**config.mk**
```make
export PLATFORM = ihp-sg13g2
export DESIGN_NAME = riscv_ex_stage
export DESIGN_NICKNAME = d
export VERILOG_FILES = /design/src/rtl/riscv_pkg.sv /design/src/rtl/riscv_div_iter.sv /design/src/rtl/riscv_ex_stage.sv
export SDC_FILE = /design/constraint.sdc
export NUM_CORES = 2
export LEC_CHECK = 0
export ABC_AREA = 1
export BUFFER_PORTS_ARGS = -buffer_cell sg13g2_buf_2
export CORE_ASPECT_RATIO = 2
export CORE_MARGIN = 22
export CORE_UTILIZATION = 59
export DETAILED_ROUTE_END_ITERATION = 16
export PLACE_DENSITY = 0.76
export SYNTH_ARGS = -nofsm -noshare
export SYNTH_HDL_FRONTEND = slang
export SYNTH_SLANG_ARGS = --single-unit
```
**constraint.sdc**
```tcl
create_clock -name clk_i -period 6.05 [get_ports clk_i]
set_clock_uncertainty 0.1 [all_clocks]
set_input_delay 0 -clock clk_i [delete_from_list [all_inputs] [get_ports clk_i]]
set_output_delay 0 -clock clk_i [all_outputs]
set_load 0.005 [all_outputs]
```
**src/rtl/riscv_pkg.sv**
```systemverilog
// Shared definitions for the execute stage: ALU opcodes, branch codes,
// memory access sizes, divider state encoding and a small arithmetic helper.
package riscv_pkg;

    // ALU opcodes carried on id_alu_op_r
    localparam logic [3:0] ALU_ADD  = 4'd0;
    localparam logic [3:0] ALU_SUB  = 4'd1;
    localparam logic [3:0] ALU_AND  = 4'd2;
    localparam logic [3:0] ALU_OR   = 4'd3;
    localparam logic [3:0] ALU_XOR  = 4'd4;
    localparam logic [3:0] ALU_SLL  = 4'd5;
    localparam logic [3:0] ALU_SRL  = 4'd6;
    localparam logic [3:0] ALU_SRA  = 4'd7;
    localparam logic [3:0] ALU_SLT  = 4'd8;
    localparam logic [3:0] ALU_MUL  = 4'd9;
    localparam logic [3:0] ALU_MULH = 4'd10;
    localparam logic [3:0] ALU_DIV  = 4'd11;
    localparam logic [3:0] ALU_REM  = 4'd12;

    // Branch/jump kinds carried on id_branch_r
    localparam logic [2:0] BR_NONE = 3'd0;
    localparam logic [2:0] BR_JUMP = 3'd1;
    localparam logic [2:0] BR_BEQ  = 3'd2;
    localparam logic [2:0] BR_BNE  = 3'd3;
    localparam logic [2:0] BR_BLT  = 3'd4;
    localparam logic [2:0] BR_BGE  = 3'd5;

    // Memory access sizes carried on id_mem_size_r
    localparam logic [1:0] MEM_BYTE = 2'd0;
    localparam logic [1:0] MEM_HALF = 2'd1;
    localparam logic [1:0] MEM_WORD = 2'd2;

    // Iterative divider sequencing
    typedef enum logic [1:0] {
        DIV_IDLE = 2'd0,
        DIV_BUSY = 2'd1,
        DIV_DONE = 2'd2
    } div_state_e;

    // Two's-complement negate when neg is set (magnitude <-> signed conversion)
    function automatic logic [31:0] neg_if(input logic [31:0] v, input logic neg);
        if (neg) begin
            return ~v + 32'd1;
        end else begin
            return v;
        end
    endfunction

endpackage

```
**src/rtl/riscv_div_iter.sv**
```systemverilog
// Restoring divider, one quotient bit per cycle. Operands are converted to
// magnitudes on start and the signs are re-applied to the final results.
// A zero divisor yields all-ones quotient and the raw dividend as remainder.
module riscv_div_iter
    import riscv_pkg::*;
#(
    parameter int DIV_CYCLES = 32
) (
    input  logic        clk_i,
    input  logic        reset_ni,
    input  logic        start,
    input  logic        signed_op,
    input  logic [31:0] dividend,
    input  logic [31:0] divisor,
    output logic        busy,
    output logic        done,
    output logic [31:0] quotient,
    output logic [31:0] remainder
);

    localparam int CNT_W = $clog2(DIV_CYCLES);
    localparam logic [CNT_W-1:0] CNT_LAST = CNT_W'(DIV_CYCLES - 1);

    div_state_e        state_r;
    div_state_e        state_nxt_s;
    logic [CNT_W-1:0]  count_r;
    logic [31:0]       quo_r;
    logic [31:0]       rem_r;
    logic [31:0]       divisor_r;
    logic [31:0]       dividend_r;
    logic              q_neg_r;
    logic              r_neg_r;
    logic              dbz_r;
    logic [32:0]       partial_s;
    logic [32:0]       diff_s;
    logic [31:0]       rem_step_s;
    logic [31:0]       quo_step_s;

    // State register; async reset aborts any divide in flight
    always_ff @(posedge clk_i or negedge reset_ni) begin
        if (!reset_ni) begin
            state_r <= DIV_IDLE;
        end else begin
            state_r <= state_nxt_s;
        end
    end

    // Next-state: accept on start, hold BUSY for DIV_CYCLES, one DONE cycle
    always_comb begin
        state_nxt_s = state_r;
        case (state_r)
            DIV_IDLE: begin
                if (start) begin
                    state_nxt_s = DIV_BUSY;
                end else begin
                    state_nxt_s = DIV_IDLE;
                end
            end
            DIV_BUSY: begin
                if (count_r == CNT_LAST) begin
                    state_nxt_s = DIV_DONE;
                end else begin
                    state_nxt_s = DIV_BUSY;
                end
            end
            DIV_DONE: state_nxt_s = DIV_IDLE;
            default:  state_nxt_s = DIV_IDLE;
        endcase
    end

    // Handshake outputs and sign-corrected results
    always_comb begin
        busy = (state_r == DIV_BUSY);
        done = (state_r == DIV_DONE);
        if (dbz_r) begin
            quotient  = 32'hFFFF_FFFF;
            remainder = dividend_r;
        end else begin
            quotient  = neg_if(quo_r, q_neg_r);
            remainder = neg_if(rem_r, r_neg_r);
        end
    end

    // One restoring step: shift in the next dividend bit and trial-subtract
    always_comb begin
        partial_s = {rem_r, quo_r[31]};
        diff_s    = partial_s - {1'b0, divisor_r};
        if (!diff_s[32]) begin
            rem_step_s = diff_s[31:0];
            quo_step_s = {quo_r[30:0], 1'b1};
        end else begin
            rem_step_s = partial_s[31:0];
            quo_step_s = {quo_r[30:0], 1'b0};
        end
    end

    // Operand capture on start, iteration while busy
    always_ff @(posedge clk_i or negedge reset_ni) begin
        if (!reset_ni) begin
            count_r    <= '0;
            quo_r      <= 32'd0;
            rem_r      <= 32'd0;
            divisor_r  <= 32'd0;
            dividend_r <= 32'd0;
            q_neg_r    <= 1'b0;
            r_neg_r    <= 1'b0;
            dbz_r      <= 1'b0;
        end else if ((state_r == DIV_IDLE) && start) begin
            count_r    <= '0;
            quo_r      <= neg_if(dividend, signed_op & dividend[31]);
            rem_r      <= 32'd0;
            divisor_r  <= neg_if(divisor, signed_op & divisor[31]);
            dividend_r <= dividend;
            q_neg_r    <= signed_op & (dividend[31] ^ divisor[31]);
            r_neg_r    <= signed_op & dividend[31];
            dbz_r      <= (divisor == 32'd0);
        end else if (state_r == DIV_BUSY) begin
            count_r <= count_r + CNT_W'(1);
            quo_r   <= quo_step_s;
            rem_r   <= rem_step_s;
        end
    end

endmodule

```
**src/rtl/riscv_ex_stage.sv**
```systemverilog
// Execute stage: ALU/MUL, iterative DIV/REM, load/store address generation
// and branch resolution. All results register one cycle after the
// instruction sits in id_*. A taken redirect annuls the following slot.
module riscv_ex_stage
    import riscv_pkg::*;
#(
    parameter int DIV_CYCLES = 32
) (
    input  logic        clk_i,
    input  logic        reset_ni,
    input  logic [31:0] id_pc_r,
    input  logic [31:0] id_next_pc_r,
    input  logic [4:0]  id_rd_index_r,
    input  logic [31:0] rs1_data_i,
    input  logic [31:0] rs2_data_i,
    input  logic        id_a_signed_r,
    input  logic        id_b_signed_r,
    input  logic [3:0]  id_alu_op_r,
    input  logic [31:0] id_imm_r,
    input  logic        id_op_imm_r,
    input  logic        id_mem_rd_r,
    input  logic        id_mem_wr_r,
    input  logic        id_mem_signed_r,
    input  logic [1:0]  id_mem_size_r,
    input  logic [2:0]  id_branch_r,
    input  logic        id_reg_jump_r,
    output logic        branch_taken_w,
    output logic [31:0] jump_addr_w,
    output logic        ex_stall_w,
    output logic [4:0]  ex_rd_index_r,
    output logic        ex_rd_we_r,
    output logic [31:0] ex_rd_data_r,
    output logic        ex_mem_rd_r,
    output logic        ex_mem_wr_r,
    output logic        ex_mem_signed_r,
    output logic [1:0]  ex_mem_size_r,
    output logic [31:0] ex_mem_addr_r,
    output logic [31:0] ex_mem_wdata_r
);

    logic [31:0] op_b_s;
    logic [32:0] a_ext_s;
    logic [32:0] b_ext_s;
    logic [63:0] prod_s;
    logic        alu_lt_s;
    logic [31:0] alu_res_s;
    logic        br_lt_s;
    logic        cond_s;
    logic [31:0] target_s;
    logic        is_div_s;
    logic        div_start_s;
    logic        div_busy_s;
    logic        div_done_s;
    logic [31:0] div_quo_s;
    logic [31:0] div_rem_s;
    logic [4:0]  div_rd_r;
    logic        div_is_rem_r;

    logic        nxt_taken_s;
    logic [31:0] nxt_jump_s;
    logic [4:0]  nxt_rd_index_s;
    logic        nxt_rd_we_s;
    logic [31:0] nxt_rd_data_s;
    logic        nxt_mem_rd_s;
    logic        nxt_mem_wr_s;
    logic        nxt_mem_signed_s;
    logic [1:0]  nxt_mem_size_s;
    logic [31:0] nxt_mem_addr_s;
    logic [31:0] nxt_mem_wdata_s;

    assign is_div_s    = (id_alu_op_r == ALU_DIV) || (id_alu_op_r == ALU_REM);
    assign div_start_s = is_div_s && !div_busy_s && !div_done_s && !branch_taken_w;
    assign ex_stall_w  = div_busy_s;

    riscv_div_iter #(
        .DIV_CYCLES (DIV_CYCLES)
    ) u_div (
        .clk_i     (clk_i),
        .reset_ni  (reset_ni),
        .start     (div_start_s),
        .signed_op (id_a_signed_r),
        .dividend  (rs1_data_i),
        .divisor   (op_b_s),
        .busy      (div_busy_s),
        .done      (div_done_s),
        .quotient  (div_quo_s),
        .remainder (div_rem_s)
    );

    // ALU: operand select, 33x33 multiply (low 64 bits suffice) and result mux
    always_comb begin
        op_b_s  = id_op_imm_r ? id_imm_r : rs2_data_i;
        a_ext_s = {id_a_signed_r & rs1_data_i[31], rs1_data_i};
        b_ext_s = {id_b_signed_r & op_b_s[31], op_b_s};
        prod_s  = {{31{a_ext_s[32]}}, a_ext_s} * {{31{b_ext_s[32]}}, b_ext_s};
        if (id_a_signed_r) begin
            alu_lt_s = $signed(rs1_data_i) < $signed(op_b_s);
        end else begin
            alu_lt_s = rs1_data_i < op_b_s;
        end
        case (id_alu_op_r)
            ALU_ADD:  alu_res_s = rs1_data_i + op_b_s;
            ALU_SUB:  alu_res_s = rs1_data_i - op_b_s;
            ALU_AND:  alu_res_s = rs1_data_i & op_b_s;
            ALU_OR:   alu_res_s = rs1_data_i | op_b_s;
            ALU_XOR:  alu_res_s = rs1_data_i ^ op_b_s;
            ALU_SLL:  alu_res_s = rs1_data_i << op_b_s[4:0];
            ALU_SRL:  alu_res_s = rs1_data_i >> op_b_s[4:0];
            ALU_SRA:  alu_res_s = 32'($signed(rs1_data_i) >>> op_b_s[4:0]);
            ALU_SLT:  alu_res_s = {31'd0, alu_lt_s};
            ALU_MUL:  alu_res_s = prod_s[31:0];
            ALU_MULH: alu_res_s = prod_s[63:32];
            default:  alu_res_s = 32'd0;
        endcase
    end

    // Branch condition on rs1 vs rs2 and word-aligned redirect target
    always_comb begin
        if (id_a_signed_r) begin
            br_lt_s = $signed(rs1_data_i) < $signed(rs2_data_i);
        end else begin
            br_lt_s = rs1_data_i < rs2_data_i;
        end
        case (id_branch_r)
            BR_JUMP: cond_s = 1'b1;
            BR_BEQ:  cond_s = (rs1_data_i == rs2_data_i);
            BR_BNE:  cond_s = (rs1_data_i != rs2_data_i);
            BR_BLT:  cond_s = br_lt_s;
            BR_BGE:  cond_s = !br_lt_s;
            default: cond_s = 1'b0;
        endcase
        target_s = ((id_reg_jump_r ? rs1_data_i : id_pc_r) + id_imm_r) & 32'hFFFF_FFFC;
    end

    // Next output bundle: divider result, bubble, or the current instruction
    always_comb begin
        nxt_taken_s      = 1'b0;
        nxt_jump_s       = 32'd0;
        nxt_rd_index_s   = 5'd0;
        nxt_rd_we_s      = 1'b0;
        nxt_rd_data_s    = 32'd0;
        nxt_mem_rd_s     = 1'b0;
        nxt_mem_wr_s     = 1'b0;
        nxt_mem_signed_s = 1'b0;
        nxt_mem_size_s   = 2'd0;
        nxt_mem_addr_s   = 32'd0;
        nxt_mem_wdata_s  = 32'd0;
        if (div_done_s) begin
            // id_* still holds the finishing DIV/REM; write its result back
            nxt_rd_index_s = div_rd_r;
            nxt_rd_we_s    = (div_rd_r != 5'd0);
            nxt_rd_data_s  = div_is_rem_r ? div_rem_s : div_quo_s;
        end else if (branch_taken_w || div_busy_s || is_div_s) begin
            // annulled slot, DIV accept cycle or divider busy: emit a bubble
            nxt_taken_s = 1'b0;
        end else begin
            nxt_taken_s      = cond_s;
            nxt_jump_s       = target_s;
            nxt_rd_index_s   = id_rd_index_r;
            nxt_rd_we_s      = (id_rd_index_r != 5'd0) && !id_mem_rd_r && !id_mem_wr_r;
            nxt_rd_data_s    = (id_branch_r == BR_JUMP) ? id_next_pc_r : alu_res_s;
            nxt_mem_rd_s     = id_mem_rd_r;
            nxt_mem_wr_s     = id_mem_wr_r;
            nxt_mem_signed_s = id_mem_signed_r;
            nxt_mem_size_s   = id_mem_size_r;
            nxt_mem_addr_s   = rs1_data_i + id_imm_r;
            nxt_mem_wdata_s  = rs2_data_i;
        end
    end

    // Destination and op kind of the DIV/REM in flight
    always_ff @(posedge clk_i or negedge reset_ni) begin
        if (!reset_ni) begin
            div_rd_r     <= 5'd0;
            div_is_rem_r <= 1'b0;
        end else if (div_start_s) begin
            div_rd_r     <= id_rd_index_r;
            div_is_rem_r <= (id_alu_op_r == ALU_REM);
        end
    end

    // Registered writeback, memory request and redirect
    always_ff @(posedge clk_i or negedge reset_ni) begin
        if (!reset_ni) begin
            branch_taken_w  <= 1'b0;
            jump_addr_w     <= 32'd0;
            ex_rd_index_r   <= 5'd0;
            ex_rd_we_r      <= 1'b0;
            ex_rd_data_r    <= 32'd0;
            ex_mem_rd_r     <= 1'b0;
            ex_mem_wr_r     <= 1'b0;
            ex_mem_signed_r <= 1'b0;
            ex_mem_size_r   <= 2'd0;
            ex_mem_addr_r   <= 32'd0;
            ex_mem_wdata_r  <= 32'd0;
        end else begin
            branch_taken_w  <= nxt_taken_s;
            jump_addr_w     <= nxt_jump_s;
            ex_rd_index_r   <= nxt_rd_index_s;
            ex_rd_we_r      <= nxt_rd_we_s;
            ex_rd_data_r    <= nxt_rd_data_s;
            ex_mem_rd_r     <= nxt_mem_rd_s;
            ex_mem_wr_r     <= nxt_mem_wr_s;
            ex_mem_signed_r <= nxt_mem_signed_s;
            ex_mem_size_r   <= nxt_mem_size_s;
            ex_mem_addr_r   <= nxt_mem_addr_s;
            ex_mem_wdata_r  <= nxt_mem_wdata_s;
        end
    end

endmodule
```
### Word level (Yosys, flattened, before mapping)

Cells that the tools add are included.
Widths: inputs -> output; s select.

* input bits: 183
* logic and storage cells: 142
* output and inout port bits: 141
* register bits after elaboration: 284

* shifts and indexed selects: 3
* $add $sub $neg: 10
* reductions and logical operators: 21
* order comparisons: 4
* multiply operators: 1
* multiplexer cells: 47
* equal/unequal tests: 22
* bitwise operators: 12

Operators by type and width (count)
* $mux 32: 23
* $pmux 32 s11: 1
* $add 32x1->32 const B: 4
* $lt 32x32->1: 4
* $not 32->32: 4
* $add 32x32->32: 3
* $mul 33x33->64: 1
* $sub 33x32->33: 1
* $and 32x32->32: 1
* $eq 32x32->1: 1
* $logic_not 32->1: 1
* $ne 32x32->1: 1
* $or 32x32->32: 1
* $shl 32x5->32: 1
* $shr 32x5->32: 1
* $sshr 32x5->32: 1
* $sub 32x32->32: 1
* $xor 32x32->32: 1
* $eq 4x4->1 const B: 5
* $mux 5: 4
* $eq 4x3->1 const B: 4
* $mux 1: 14
* $reduce_bool 5->1: 2
* $eq 4x2->1 const B: 2
* 19 further kinds: 38

### Longest topological paths before layout

* depth after elaboration: 7
* depth in mapped cells: 89
* gate-level depth less buffers: 81

### Hierarchy

Synthesis repeated with hierarchy kept, for this count alone.

* cells, all modules: 11793
* area, all modules: 129429.1 µm²

By module, submodules not included
* riscv_ex_stage: sequential area each 7054.4 µm², cells each 10298, times used 1, area an instance 110822.7 µm²
* riscv_div_iter: sequential area each 6760.5 µm², cells each 1495, times used 1, area an instance 18606.4 µm²

### Least setup slack after synthesis

No wires, ideal clock.

* path type: in2reg
* start point: in id_op_imm_r
* end point: reg ex_rd_data_r[31]
* library setup time: 0.120 ns
* arrival: 4.880 ns
* data required time: 5.830 ns
* slack: 0.950 ns
* cell stages on the path: 81
* cell sequence: buf_16 -> buf_16 -> o21ai_1 -> buf_8 -> inv_8 -> buf_16 -> nor2_1 -> buf_4 -> xnor2_1 -> a21oi_2 -> inv_2 -> nand2_2 -> nand3_1 -> buf_2 -> nand3_1 -> buf_2 -> nand2b_1 -> buf_4 -> (+45 left out) -> nand2_2 -> nand2_2 -> nand2_2 -> nand3_1 -> nand2_2 -> nand2_2 -> nand2_2 -> nand2_2 -> nand2_2 -> nand2_2 -> nand2_2 -> nand2_2 -> nand2_1 -> nand2b_2 -> nand3_1 -> nand2_2 -> nand2b_2 -> nand2_2

* cells in the longest elaborated chain, start to end: 7
* elaborated cells on any way between the ends: 15
* those cells by class: add/sub: 2; mul: 1; shift: 3; mux: 5; bitwise: 4

Ends and longest elaborated chain
* from (decl): line riscv_ex_stage.sv:20 `input logic id_op_imm_r,`
* $mux 32 (*): line riscv_ex_stage.sv:92 `op_b_s = id_op_imm_r ? id_imm_r : rs2_data_i;`
* $and 1x1->1: line riscv_ex_stage.sv:94 `b_ext_s = {id_b_signed_r & op_b_s[31], op_b_s};`
* $mul 33x33->64: line riscv_ex_stage.sv:95 `prod_s = {{31{a_ext_s[32]}}, a_ext_s} * {{31{b_ext_s[32]}}, b_ext_s};`
* $pmux 32 s11 (*): line riscv_ex_stage.sv:101 `case (id_alu_op_r)`
* $mux 32 (*): line riscv_ex_stage.sv:161 `nxt_rd_data_s = (id_branch_r == BR_JUMP) ? id_next_pc_r : alu_res_s;`
* $mux 32 (*): line riscv_ex_stage.sv:153 `end else if (branch_taken_w || div_busy_s || is_div_s) begin`
* $mux 32 (*): line riscv_ex_stage.sv:148 `if (div_done_s) begin`
* named net nxt_rd_data_s[31]: line riscv_ex_stage.sv:63 `logic [31:0] nxt_rd_data_s;`
* to (signal assigned): line riscv_ex_stage.sv:201 `ex_rd_data_r <= nxt_rd_data_s;`
* to (decl): line riscv_ex_stage.sv:32 `output logic [31:0] ex_rd_data_r,`

Mark *: on every way through the listed nets, which the timed path passes. The rest lies on a longest branch.
A chain may end at the register's enable or synchronous reset.

### Worst setup path in the final report

* start point: in rs2_data_i[6]
* end point: reg ex_rd_data_r[27]

* cells in the longest elaborated chain, start to end: 6
* elaborated cells on any way between the ends: 8
* those cells by class: add/sub: 2; mul: 1; mux: 5

Ends and longest elaborated chain
* from (decl): line riscv_ex_stage.sv:15 `input logic [31:0] rs2_data_i,`
* $mux 32 (*): line riscv_ex_stage.sv:92
* $mul 33x33->64, or another cell as far along: line riscv_ex_stage.sv:95
* $pmux 32 s11 (*): line riscv_ex_stage.sv:101
* $mux 32 (*): line riscv_ex_stage.sv:161
* $mux 32 (*): line riscv_ex_stage.sv:153
* $mux 32 (*): line riscv_ex_stage.sv:148
* named net nxt_rd_data_s[27]: line riscv_ex_stage.sv:63

Marks and branches as above.

==> results.ini <==
[hold_path]
holdPathStages = 6
worstHoldPathType = input pin to register

[die]
initial_core_util = 0.593
die_w_um = 372
std_cell_rows = 173
die_y_um = 700
n_tap_cell = 0
pin_count = 324
dieArea_um2 = 261000
fp.coreArea_um2 = 214000

[timing]
setup_slack_ps = 92.2
min_period_over_period = 0.985
setup_tns_ps = 0
fin_crit_ps = 5960
relSlewSlack = 0.721
hold_viol = 0
tightest_slew_ps = 699
setup_violations = 0
drv_fanout = 0
timing.fmax_mhz = 168
drv_slew = 0

[grt]
antenna_found_initial = 2
grt_usage = 0.200
grt_max_degree = 9
grt_pass1_vias = 75400
grt_pass1_wl_mm = 589
grt_overflow = 0

[critical_path]
path_buf_inv = 7
cp.required_ps = 6110
path_delay_family = simple AND/OR/NAND/NOR gates
reg2reg_depth = 45
path_depth = 64
cp-endpoint = ex_rd_data_r[27]$_DFF_PN0_
reg2reg_setup_slack_ps = 460
critPathSlowestCell = dlygate4sd3_1
crit_fanout = 7
critPathKind = input pin to register
crit_path_start_kind = input pin
worst_ep_arrival_time_ps = 6020
end_kind = register
critPathMostFrequentCell = nand2_2
startpoint = rs2_data_i[6]
timing.rr.start = u_div.quo_r[31]$_DFFE_PN0P_
reg2reg_to = u_div.rem_r[1]$_DFFE_PN0P_
cpPeakStageDelay_ps = 360

[layout]
drive_gt1_frac = 0.0930
area_growth_pct = 9.33
nFillCells = 12100
final_nets = 13200
final_area_um2 = 139000

[routing]
initialDrtViolationCount = 9115
vias = 87400
wl_per_cell_um = 32.5
drtAntennaViolNets = 0
route.detailed.drc = 0
metal2Wirelength_mm = 179
wl_metal3_mm = 142
wl_mm = 423
dr_wl_metal4_mm = 99.0
drtPass1Iterations = 5
routed_via_density = 6.72

[placement]
dp_hpwl_mm = 360
post-place-ws_ps = -253
portBuffers = 321
gp_congestion = 0.748
place_area_um2 = 131000

[clock_tree]
cts_tree = built
cts.clk_slew.worst_paths_ps = 20
cts_sinks = 282
htreeDepth = 3
clock_latency_ps = 280
clock_path_buffers = 3
root_buffer = buf_16
cts-buffers-inserted = 45

[run_status]
status = finished, final reports clean

[yosys]
synth.area.top_cells = xor2_1 15%, dfrbpq_1 11%, nand2_1 9.8%
synth_top_area_share = 0.146
syn_area_um2 = 127000
synth_cell_types = 41
synth.avg_cell_area_um2 = 10.9
ys_seq_elements = 282
seq_area_frac_synth = 0.109
synthCells = 11700
yosysWarnings = 1
yosys.area.top_type = xor2_1

[flow_run]
max_cap_viol_count = 0

## per-layer routing
layer | vias up | global-route usage | part of all wire
Metal1 | 40100 | - | -
Metal2 | 39200 | 0.475 | 0.42
Metal3 | 7609 | 0.244 | 0.33
Metal4 | 484 | 0.114 | 0.23
Metal5 | - | 0.00136 | 0.0071
## logic make-up after synthesis
family,Yosys count,synth area share
AND/OR/NAND/NOR,5292,0.340
AO/OA/AOI/OAI,2395,0.188
XOR/XNOR,2124,0.243
buffers and inverters,1569,0.114
flip-flops,282,0.109
multiplexers,44,0.00628
other,1,0.0000571
## placed cells by master, fill, tap and decap left out, types with 120 or more instances in the layout
cell           synthesis  layout
xor2_1              1277    1277
nor2_2                72     120
o21ai_1              776     776
nand2_2              202     275
buf_1                455    1252
nand2_1             1715    1642
nor3_1               135     124
a21o_1               444     442
buf_2                109     445
inv_1                762     750
nor2b_1              313     306
dfrbpq_1             282     282
nand2b_1             365     361
nand3_1              412     412
and2_1               378     378
xnor2_1              847     847
nor2_1              1474    1426
dlygate4sd3_1          0     129
a21oi_1             1001     974
## Yosys cell counts
master	number
inv_8	6
nor2b_1	313
a21o_1	444
or3_1	1
and2_1	378
nor3_2	7
o21ai_1	776
and3_1	11
nand2b_2	13
dfrbpq_1	282
buf_4	59
a21oi_1	1001
mux2_1	44
inv_16	3
buf_2	109
nor4_1	22
tielo	1
nor3_1	135
nand2_1	1715
nand3b_1	39
nor2_1	1474
buf_1	455
a21oi_2	23
xnor2_1	847
buf_16	65
a22oi_1	97
nand2_2	202
nor2b_2	1
a221oi_1	54
buf_8	76
xor2_1	1277
nor2_2	72
or2_1	71
and4_1	3
inv_4	7
nand2b_1	365
nand4_1	58
nand3_1	412
inv_2	25
dlygate4sd2_1	2
inv_1	762
## registers in the layout, summed over array words and instances (netlist names), 2 cells and up
| name | count |
|---|---|
| ex_mem_addr_r | 32 |
| u_div.state_r | 2 |
| ex_mem_size_r | 2 |
| u_div.quo_r | 32 |
| div_rd_r | 5 |
| ex_mem_wdata_r | 32 |
| u_div.count_r | 5 |
| ex_rd_data_r | 32 |
| ex_rd_index_r | 5 |
| u_div.dividend_r | 32 |
| u_div.divisor_r | 32 |
| u_div.rem_r | 32 |
| jump_addr_w | 30 |
## per-stage QoR
stage / util / instances / hold WS, ps
global route: 0.648 / 13000 / 10.4
finish: 0.648 / 13000 / 40.9
floorplan: - / 11700 / -9.87
CTS: 0.630 / 12700 / 0.856
detailed placement: 0.609 / 12500 / 54.0
global placement: 0.609 / 12500 / 53.5
## area by class of cell
class | instances | area [µm²] | share of cell area
tie cells | 2 | 14.5 | 0.000104
clock buffers | 51 | 2270 | 0.0163
flip-flops and latches | 282 | 13800 | 0.0994
repair buffers | 2010 | 18700 | 0.135
diodes | 2 | 10.9 | 0.0000783
multi-input cells | 9855 | 99500 | 0.716
inverters | 803 | 4650 | 0.0335
## repair_timing
item / 4_1_cts / 5_1_grt
endpoints found under the hold margin: 136 / 8
setup buffers: 0 / 289
resized for setup: 0 / 352
hold buffers: 138 / 8
setup endpoints to repair: 0 / 32
## worst reg2reg max path: cells and delay by family, from the launching register on
family,cells,stage delay (ps)
compound gates,24,3320
simple gates,15,1130
flops,1,160
buf+inv,6,710
## worst min path at each step
stage | from | end
floorplan | id_mem_signed_r | ex_mem_signed_r$_DFF_PN0_
global placement | id_mem_size_r[1] | ex_mem_size_r[1]$_DFF_PN0_
detailed placement | id_mem_signed_r | ex_mem_signed_r$_DFF_PN0_
CTS | id_pc_r[17] | jump_addr_w[17]$_DFF_PN0_
global route | rs1_data_i[6] | ex_mem_addr_r[6]$_DFF_PN0_
finish | id_pc_r[17] | jump_addr_w[17]$_DFF_PN0_
Power is not shown: default switching activity piles up to over one toggle a cycle in this logic, so the estimate is an artifact.
